**config.mk**
```make
export PLATFORM = asap7
export DESIGN_NAME = gtxe2_chnl_bond
export DESIGN_NICKNAME = d
export VERILOG_FILES = /design/src/rtl/gtxe2_chnl_bond_pkg.sv /design/src/rtl/gtxe2_chnl_bond_lane.sv /design/src/rtl/gtxe2_chnl_bond.sv
export SDC_FILE = /design/constraint.sdc
export NUM_CORES = 1
export LEC_CHECK = 0
export BUFFER_PORTS_ARGS = -buffer_cell BUFx2_ASAP7_75t_R
export CAP_MARGIN = 20
export CORE_MARGIN = 2
export CORE_UTILIZATION = 60
export CORNER = BC
export CTS_CLUSTER_DIAMETER = 15
export CTS_CLUSTER_SIZE = 20
export DETAILED_ROUTE_END_ITERATION = 8
export PLACE_DENSITY = 0.91
export SYNTH_ARGS = -nofsm -noshare
export SYNTH_HDL_FRONTEND = slang
export SYNTH_SLANG_ARGS = --single-unit
```
**constraint.sdc**
```tcl
# times in ps, capacitances in fF
create_clock -name RXUSRCLK2 -period 410 [get_ports RXUSRCLK2]
set_input_delay 61.5 -clock RXUSRCLK2 [delete_from_list [all_inputs] [get_ports RXUSRCLK2]]
set_output_delay 61.5 -clock RXUSRCLK2 [all_outputs]
set_load 2 [all_outputs]
```
**src/rtl/gtxe2_chnl_bond_pkg.sv**
```systemverilog
// Shared definitions for the multi-lane RX channel-bonding block:
// FSM state encodings, K-character constants and the pointer-width helper.
package gtxe2_chnl_bond_pkg;

  typedef enum logic [1:0] {
    ST_IDLE   = 2'd0,
    ST_SEARCH = 2'd1,
    ST_WAIT   = 2'd2,
    ST_BONDED = 2'd3
  } bond_state_t;

  localparam logic [7:0] K28_3 = 8'h7C;
  localparam logic [7:0] K28_5 = 8'hBC;

  // Pointer / skew field width for a buffer of the given depth.
  function automatic int skw_width(input int depth);
    return $clog2(depth);
  endfunction

endpackage

```
**src/rtl/gtxe2_chnl_bond_lane.sv**
```systemverilog
// One bonded lane: circular skew buffer, bonding-marker detect on the write
// and read sides, and the captured read pointer / arrival offset.
module gtxe2_chnl_bond_lane
  import gtxe2_chnl_bond_pkg::*;
#(
  parameter int          DATA_BYTES = 2,
  parameter int          SKEW_DEPTH = 8,
  parameter logic [7:0]  BOND_CHAR  = K28_3,
  localparam int         SKW        = skw_width(SKEW_DEPTH),
  localparam int         LW         = DATA_BYTES * 8
) (
  input  logic                  RXUSRCLK2,
  input  logic                  reset_n,
  input  logic                  valid,
  input  logic [LW-1:0]         data,
  input  logic [DATA_BYTES-1:0] charisk,
  input  logic [SKW-1:0]        wptr,
  input  logic                  capture,
  input  logic [SKW-1:0]        arr_val,
  input  logic                  advance,
  output logic                  marker,
  output logic                  rd_marker,
  output logic [LW-1:0]         rd_data,
  output logic [DATA_BYTES-1:0] rd_charisk,
  output logic [SKW-1:0]        arrival
);

  logic [LW+DATA_BYTES-1:0] buffer [SKEW_DEPTH];
  logic [SKW-1:0]           rptr;

  // The buffer is written every cycle so that a captured pointer always
  // lands on the marker word, regardless of the bonding state.
  always_ff @(posedge RXUSRCLK2) begin
    buffer[wptr] <= {charisk, data};
  end

  assign marker = valid && charisk[0] && (data[7:0] == BOND_CHAR);

  assign {rd_charisk, rd_data} = buffer[rptr];
  assign rd_marker = rd_charisk[0] && (rd_data[7:0] == BOND_CHAR);

  always_ff @(posedge RXUSRCLK2 or negedge reset_n) begin
    if (!reset_n) begin
      rptr    <= '0;
      arrival <= '0;
    end else if (capture) begin
      rptr    <= wptr;
      arrival <= arr_val;
    end else if (advance) begin
      rptr    <= rptr + 1'b1;
    end
  end

endmodule

```
**src/rtl/gtxe2_chnl_bond.sv**
```systemverilog
// Multi-lane RX deskew: finds the bonding marker in every lane, then re-times
// all lanes from their per-lane buffers into one aligned wide word stream.
module gtxe2_chnl_bond
  import gtxe2_chnl_bond_pkg::*;
#(
  parameter int          LANES      = 4,
  parameter int          DATA_BYTES = 2,
  parameter int          SKEW_DEPTH = 8,
  parameter logic [7:0]  BOND_CHAR  = K28_3,
  localparam int         SKW        = skw_width(SKEW_DEPTH),
  localparam int         LW         = DATA_BYTES * 8
) (
  input  logic                        RXUSRCLK2,
  input  logic                        reset_n,
  input  logic                        bond_en,
  input  logic [LANES-1:0]            in_valid,
  input  logic [LANES*LW-1:0]         in_data,
  input  logic [LANES*DATA_BYTES-1:0] in_charisk,
  output logic                        out_valid,
  output logic [LANES*LW-1:0]         out_data,
  output logic [LANES*DATA_BYTES-1:0] out_charisk,
  output logic                        bonded,
  output logic                        bond_err,
  output logic [LANES*SKW-1:0]        lane_skew
);

  localparam logic [SKW-1:0] CNT_LIMIT = SKW'(SKEW_DEPTH - 2);

  bond_state_t                 state;
  logic [SKW-1:0]              wptr;
  logic [SKW-1:0]              cnt;
  logic [SKW-1:0]              arr_val;
  logic [LANES-1:0]            captured;
  logic [LANES-1:0]            mark;
  logic [LANES-1:0]            rd_mark;
  logic [LANES-1:0]            capture;
  logic                        advance;
  logic                        wait_err;
  logic                        bond_loss;
  logic [LANES*LW-1:0]         rd_data;
  logic [LANES*DATA_BYTES-1:0] rd_charisk;
  logic [LANES*SKW-1:0]        arrival;
  logic [LANES*SKW-1:0]        skew_next;

  for (genvar g = 0; g < LANES; g++) begin : g_lane
    gtxe2_chnl_bond_lane #(
      .DATA_BYTES (DATA_BYTES),
      .SKEW_DEPTH (SKEW_DEPTH),
      .BOND_CHAR  (BOND_CHAR)
    ) u_lane (
      .RXUSRCLK2  (RXUSRCLK2),
      .reset_n    (reset_n),
      .valid      (in_valid[g]),
      .data       (in_data[g*LW +: LW]),
      .charisk    (in_charisk[g*DATA_BYTES +: DATA_BYTES]),
      .wptr       (wptr),
      .capture    (capture[g]),
      .arr_val    (arr_val),
      .advance    (advance),
      .marker     (mark[g]),
      .rd_marker  (rd_mark[g]),
      .rd_data    (rd_data[g*LW +: LW]),
      .rd_charisk (rd_charisk[g*DATA_BYTES +: DATA_BYTES]),
      .arrival    (arrival[g*SKW +: SKW])
    );
    assign skew_next[g*SKW +: SKW] = capture[g] ? arr_val : arrival[g*SKW +: SKW];
  end

  // A lane still missing at the window limit would need an offset beyond
  // what the buffer can absorb, so that case is treated as a failure.
  assign wait_err  = !(&in_valid) || (|(captured & mark)) ||
                     ((cnt == CNT_LIMIT) && !(&captured));
  assign bond_loss = !(&in_valid) || ((|rd_mark) && !(&rd_mark));
  assign advance   = bond_en && (state == ST_BONDED) && !bond_loss;
  assign bonded    = (state == ST_BONDED);

  always_comb begin
    capture = '0;
    arr_val = '0;
    if (bond_en) begin
      if (state == ST_SEARCH) begin
        capture = mark;
      end else if (state == ST_WAIT && !wait_err) begin
        capture = mark & ~captured;
        arr_val = cnt + 1'b1;
      end
    end
  end

  always_ff @(posedge RXUSRCLK2 or negedge reset_n) begin
    if (!reset_n) begin
      state       <= ST_IDLE;
      wptr        <= '0;
      cnt         <= '0;
      captured    <= '0;
      out_valid   <= 1'b0;
      out_data    <= '0;
      out_charisk <= '0;
      bond_err    <= 1'b0;
      lane_skew   <= '0;
    end else begin
      wptr      <= wptr + 1'b1;
      bond_err  <= 1'b0;
      out_valid <= 1'b0;
      if (!bond_en) begin
        state <= ST_IDLE;
      end else begin
        case (state)
          ST_IDLE: state <= ST_SEARCH;
          ST_SEARCH: begin
            cnt      <= '0;
            captured <= mark;
            if (|mark) state <= ST_WAIT;
          end
          ST_WAIT: begin
            cnt <= cnt + 1'b1;
            if (wait_err) begin
              bond_err <= 1'b1;
              state    <= ST_SEARCH;
            end else begin
              captured <= captured | mark;
              if (&(captured | mark)) begin
                state     <= ST_BONDED;
                lane_skew <= skew_next;
              end
            end
          end
          ST_BONDED: begin
            if (bond_loss) begin
              bond_err <= 1'b1;
              state    <= ST_SEARCH;
            end else begin
              out_valid   <= 1'b1;
              out_data    <= rd_data;
              out_charisk <= rd_charisk;
            end
          end
          default: state <= ST_IDLE;
        endcase
      end
    end
  end

endmodule

```
---- Yosys cells after proc, flatten, opt, wreduce, memory -nomap -nowiden ----
Memory sizes are Yosys's and may differ from the RTL's.
Index checks and enable logic that the tools add are counted.
Widths: inputs -> output; s select.
word-level totals
  output and inout port bits .............. 87
  register bits after elaboration ......... 122
  bits in writable memories ............... 576
  memories ................................ 4
  bits of input ports ..................... 79
  logic and storage cells ................. 126
operators by class
  equality and inequality tests ........... 16
  muxes and demuxes ....................... 34
  $add $sub $neg .......................... 6
  reductions and logical operators ........ 43
  bitwise logic cells ..................... 6
memories
  memory                   words  width  read ports  clocked after Yosys merged registers in  write ports  line                        RTL
  g_lane[0].u_lane.buffer  8      18     1           0                                        1            gtxe2_chnl_bond_lane.sv:28  logic [LW+DATA_BYTES-1:0] buffer [SKEW_DEPTH];
  g_lane[1].u_lane.buffer  8      18     1           0                                        1            gtxe2_chnl_bond_lane.sv:28
  g_lane[2].u_lane.buffer  8      18     1           0                                        1            gtxe2_chnl_bond_lane.sv:28
  g_lane[3].u_lane.buffer  8      18     1           0                                        1            gtxe2_chnl_bond_lane.sv:28
operators with widths
  operator             number
  $eq 8x7->1 const B   8
  $mux 3               15
  $add 3x1->3 const B  6
  $logic_and 1x1->1    17
  $mux 4               4
  $reduce_and 4->1     4
  $reduce_or 4->1      3
  $mux 2               5
  $reduce_bool 2->1    5
  $reduce_and 3->1     3
  $and 4x4->4          2
  $pmux 2 s4           1
  $pmux 4 s2           1
  $reduce_and 7->1     1
  $mux 1               6
  $ne 3x2->1 const B   2
  $pmux 3 s2           1
  $logic_not 1->1      5
  $eq 2x2->1 const B   2
  $ne 4x3->1 const B   1
  $not 4->4            1
  $or 4x4->4           1
  $eq 3x3->1 const B   1
  $logic_or 1x1->1     3
  other kinds (6)      7

---- Logic depth before layout (Yosys ltp) ----
  word-level depth ........................ 12
  gate-level depth with buffers ........... 15
  mapped depth without buffers ............ 11

---- Modules after synthesis ----
From an unflattened synthesis, not the netlist that was laid out.
second synthesis, totals
  cell total of the unflattened synthesis .. 3694
  area, all modules ....................... 474.535 um2
modules (own cells, without submodules)
  module                                       area an instance (um2)  seq. area each (um2)  cells each  times used
  gtxe2_chnl_bond_lane (g_lane[1].u_lane ...)  101.491                 44.265                798         2
  gtxe2_chnl_bond_lane (g_lane[3].u_lane)      100.952                 44.265                802         1
  gtxe2_chnl_bond_lane (g_lane[0].u_lane)      100.485                 44.265                792         1
  gtxe2_chnl_bond                              70.115                  37.150                504         1

---- Worst setup path before layout ----
OpenSTA, ideal clock, no wires.
  path type ............................... reg2reg
  start ................................... register g_lane[2].u_lane.rptr[1]
  end ..................................... register out_data[13]
  cell stages (with the launch flop) ...... 15
  buffers on the path ..................... 3
  setup time .............................. 14.7 ps
  clock period less this slack ............ 331.9 ps
  arrival ................................. 317.2 ps
  slack ................................... 78.1 ps
  required time ........................... 395.3 ps
  cell sequence ........................... DFFASRHQNx1 INVx2 BUFx2 NAND2x1 AO33x2 AOI211x1 AND2x2 AND4x1 AND4x1 OAI21x1 INVx2 BUFx6f BUFx4f AND3x1 AO21x2
between the ends
  longest elaborated chain between the ends .. 9
  elaborated cells between the ends (all ways) .. 10
  those cells by class .................... 1 x eq/ne; 1 x bitwise; 7 x reduce/logical; 1 x memory
RTL lines
  what                                   line                        RTL
  start: declaration                     gtxe2_chnl_bond_lane.sv:29  logic [SKW-1:0] rptr;
  start signal: assignment               gtxe2_chnl_bond_lane.sv:47  rptr <= wptr;
  start signal: assignment               gtxe2_chnl_bond_lane.sv:50  rptr <= rptr + 1'b1;
  $mem_v2 8x18 (*)                       n/a
  $eq 8x7->1                             gtxe2_chnl_bond_lane.sv:40  assign rd_marker = rd_charisk[0] && (rd_data[7:0] == BOND_CHAR);
  $logic_and 1x1->1 (*)                  gtxe2_chnl_bond_lane.sv:40
  $reduce_and 4->1                       gtxe2_chnl_bond.sv:73       assign bond_loss = !(&in_valid) || ((|rd_mark) && !(&rd_mark));
  $logic_not 1->1                        gtxe2_chnl_bond.sv:73
  $logic_and 1x1->1 (*)                  gtxe2_chnl_bond.sv:73
  $logic_or 1x1->1 (*)                   gtxe2_chnl_bond.sv:73
  $not 1->1 (no source line) (*)         n/a
  $reduce_and 3->1 (no source line) (*)  n/a
  end signal: assignment                 gtxe2_chnl_bond.sv:134      out_data <= rd_data;
  end: declaration                       gtxe2_chnl_bond.sv:20       output logic [LANES*LW-1:0] out_data,
Every way passes the cells marked *; elsewhere a longest branch is shown, timed or not.
A chain may end at the register's enable or synchronous reset.

---- Worst setup path in the final report ----
  start ................................... register g_lane[0].u_lane.rptr[0]
  end ..................................... register out_data[10]
between the ends
  longest elaborated chain between the ends .. 9
  elaborated cells between the ends (all ways) .. 10
  those cells by class .................... 1 x eq/ne; 1 x bitwise; 7 x reduce/logical; 1 x memory
RTL lines
  what                               line
  start: declaration                 gtxe2_chnl_bond_lane.sv:29
  start signal: assignment           gtxe2_chnl_bond_lane.sv:47
  start signal: assignment           gtxe2_chnl_bond_lane.sv:50
  $mem_v2 8x18 (*)                   n/a
  $eq 8x7->1                         gtxe2_chnl_bond_lane.sv:40
  $logic_and 1x1->1                  gtxe2_chnl_bond_lane.sv:40
  $reduce_and 4->1                   gtxe2_chnl_bond.sv:73
  $logic_not 1->1                    gtxe2_chnl_bond.sv:73
  $logic_and 1x1->1                  gtxe2_chnl_bond.sv:73
  $logic_or 1x1->1                   gtxe2_chnl_bond.sv:73
  $not 1->1 (no source line)         n/a
  $reduce_and 3->1 (no source line)  n/a
Marked as above.

==> impl_metrics.py <==
metrics = {
    "logic_synthesis": {
        "synthArstFlopShare": 0.1748,
        "syn_inst": 3609,
        "post_synth_fa_ha_maj_area_fraction": 0,
        "synth_xor_area_frac": 0.002075,
        "ys_ff_latch": 698,
        "synth_top_area_share": 0.3622,
        "synth_top_cell_by_area": "DFFHQNx1",
        "yosys.area_share.simple": 0.2317,
        "synth_ff_type": "DFFHQNx1",
        "avgSynthCellArea_sq_um": 0.1285,
        "synth_comb_area_leader": "simple AND/OR/NAND/NOR gates",
        "ys_top_cells_by_area": "DFFHQNx1, AO21x1, NOR2x1",
        "ys_seq_area_frac": 0.4620,
        "ys_warn_count": 1,
        "ys_types": 40,
        "synth-compound-area-share": 0.2221,
        "synthesis.area_sq_um": 463.7,
    },
    "critical_path": {
        "critPathLaunchType": "flop",
        "end_kind": "flop",
        "cp.required_ps": 467,
        "crit_fanout": 58,
        "arrival_ps": 457,
        "crit_type": "reg -> reg",
    },
    "timing": {
        "fin_setup_tns_ps": 0,
        "slew_violations": 0,
        "tightest_slew_ps": 180.4,
        "setup_viol": 0,
        "finalCritPeriodShare": 0.9762,
        "fmax_ghz": 2.499,
        "finClkSkew_ps": 8.707,
        "hold_viol": 0,
        "fin_crit_ps": 400.2,
        "maxSlewHeadroom": 0.4362,
        "rsz0062_at_grt": "false",
    },
    "clocking": {
        "hold_buffers": 0,
        "cts_sinks": 698,
        "clock_path_buffers": 3,
        "cts_resized": 0,
        "htree_num_levels": 2,
        "postCtsSetupBuffers": 0,
        "numCtsBuffers": 40,
        "clkTransAtPathRegs_ps": 13,
        "clkLatencyLatePin_ps": 74,
        "tritoncts": "built",
        "cts_root_buffer": "BUFx8",
    },
    "drt": {
        "dr.first_iter.drc_count": 1030,
        "drt_first_pass_iters": 6,
        "avgRoutedWirePerCell_um": 2.362,
        "drcViolationCount": 0,
        "wl_um": 9445,
        "viasPerCell": 7.713,
        "routed-via-count": 30840,
        "antenna_left": 0,
    },
    "global_route": {
        "grt_start_max_net_pins": 73,
        "grt_pass1_vias": 27560,
        "grt_overflow_total": 0,
        "gr-usage-all-layers": 0.1096,
        "grt_pass1_wl_um": 14540,
    },
    "power_and_ir_drop": {
        "pwr-share-clk": 0.335,
        "p_sw_mw": 1.509,
        "p_comb_frac": 0.190,
        "p_sw_frac": 0.2757,
        "p_per_area_nw_per_um2": 11190,
        "peakVddDrop_uv": 4265,
        "power.internal_mw": 3.964,
        "power.leakage_nw": 289.1,
        "seqPwrFrac": 0.476,
    },
    "cells_and_area": {
        "antennaDiodeCount": 0,
        "area_delta_synth_final_pct": 5.509,
        "drive_above_1_share": 0.2060,
        "fin_util": 0.6413,
        "stdcell_count": 3999,
        "nNetsFinal": 3792,
    },
    "worst_hold_path": {
        "hold_class": "in -> reg",
    },
    "floorplanning": {
        "die_width_um": 31.80,
        "rows": 102,
        "initial_utilization": 0.6078,
        "pin_count": 166,
        "dieArea_sq_um": 1011,
        "die_h_um": 31.80,
        "core_sq_um": 762.9,
    },
    "run": {
        "maxCapViolations": 0,
    },
    "status": {
        "status": "completed",
    },
    "placed_design": {
        "dp_hpwl_um": 6194,
        "dp.cells": 3927,
        "gp_congestion": 0.5631,
        "io_buffers": 165,
    },
}
==> cells by family (layout without fill, tap and decap cells) <==
logic type / count (synthesis) / count (layout)
AND/OR/NAND/NOR: 1218 / 1218
AO/OA/AOI/OAI: 1039 / 1039
flip-flops: 698 / 698
buffers and inverters: 647 / 660
XOR/XNOR: 6 / 6
other: 1 / 122
==> placed cells by master, fill, tap and decap left out, types with 13 or more instances in the layout <==
| cell | count |
|---|---|
| AND2x2 | 85 |
| AND3x1 | 52 |
| AND4x1 | 13 |
| AO21x1 | 636 |
| AO21x2 | 43 |
| AO33x2 | 14 |
| AOI21x1 | 29 |
| BUFx16f | 36 |
| BUFx2 | 194 |
| BUFx3 | 40 |
| BUFx6f | 27 |
| DFFASRHQNx1 | 122 |
| DFFHQNx1 | 576 |
| INVx1 | 348 |
| NAND2x1 | 315 |
| NOR2x1 | 593 |
| OA211x2 | 239 |
| OA21x2 | 40 |
| OAI21x1 | 17 |
| OR2x2 | 19 |
| OR3x1 | 108 |
| OR4x1 | 13 |
| TIEHIx1 | 122 |
==> state kept, by name, summed over array words and instances (netlist names) <==
register / cells
g_lane.u_lane.buffer: 576
captured: 4
wptr: 3
state: 2
g_lane.u_lane.arrival: 12
g_lane.u_lane.rptr: 12
bond_err: 1
out_valid: 1
out_charisk: 8
lane_skew: 12
cnt: 3
out_data: 64
==> cells in the mapped netlist (all sizes together) (4+ instances only) <==
library cell / instances
XNOR2: 5
AOI21: 29
AND2: 85
AO221: 4
DFFHQN: 576
AO33: 14
AND3: 60
BUF: 290
AND4: 13
DFFASRHQN: 122
NAND2: 315
OA211: 239
AOI211: 8
AO21: 679
OR2: 19
AND5: 6
OR4: 13
NOR2: 594
OA21: 40
OR3: 108
INV: 357
OAI21: 17
==> final cells by class <==
class	instances	area, sq um
fill	3732	273.7
sequential	698	214.2
multi-input combinational	2263	212.3
timing repair buffer	231	19.39
inverter	357	15.79
clock buffer	72	14.73
tap	256	7.465
tie	122	5.336
==> metal layers <==
| layer | wire, um | vias to the layer above | track usage |
|---|---|---|---|
| M3 | 4629 | 2034 | 0.2266 |
| M5 | 275 | 4 | 0.02150 |
| M6 | 0 | 0 | 0 |
| M1 | - | 11890 | - |
| M7 | 0 | - | 0 |
| M2 | 3273 | 16700 | 0.2612 |
| M4 | 1267 | 214 | 0.02378 |
==> path summary, 6_finish.rpt <==
check	from	endpoint	slack, ps	cells past startpoint
worst max register to register	g_lane[0].u_lane.rptr[0]$_DFFE_PN0P_	out_data[10]$_DFFE_PN0P_	10	12
worst max-delay path	g_lane[0].u_lane.rptr[0]$_DFFE_PN0P_	out_data[10]$_DFFE_PN0P_	10	12
worst min-delay path	bond_en	state[0]$_DFFE_PN0P_	6	3
max in group asynchronous	reset_n	out_data[33]$_DFFE_PN0P_	312	2
worst min register to register	g_lane[1].u_lane.arrival[0]$_DFF_PN0_	g_lane[1].u_lane.arrival[0]$_DFF_PN0_	38	1
min in group asynchronous	reset_n	out_data[51]$_DFFE_PN0P_	6	1
==> critical path, stage by stage, from the launching register on <==
cell and delay (ps):
DFFASRHQNx1 51, BUFx6f 25, AND2x2 39, OA211x2 27, OR4x1 27, AND5x1 25, NAND2x1 13, AND4x1 29
OAI21x1 14, INVx2 20, BUFx6f 29, AND3x1 26, AO21x1 12
==> metrics by stage <==
stage / setup WS (ps) / cell area (sq um) / hold WS, ps / total power, mW
after detailed placement: 34.72 / 474.5 / 37.36 / 3.695
after CTS: 26.77 / 489.2 / 2.258 / 5.474
after floorplan: 78.12 / 469.0 / 28.26 / 3.541
after global placement: 39.06 / 474.5 / 37.00 / 3.682
final: 9.778 / 489.2 / 5.564 / 5.474
after global routing: 7.148 / 489.2 / 1.220 / 5.597
==> power by group through the flow <==
stage | combinational (mW) | sequential (mW) | clock, mW
6_report | 1.04 | 2.60 | 1.83
5_1_grt | 1.08 | 2.61 | 1.90
4_1_cts | 1.03 | 2.61 | 1.83
3_5_place_dp | 1.03 | 2.66 | 0
3_3_place_gp | 1.02 | 2.66 | 0
2_1_floorplan | 0.891 | 2.65 | 0
Note: power is estimated with default switching activity, not from simulation.
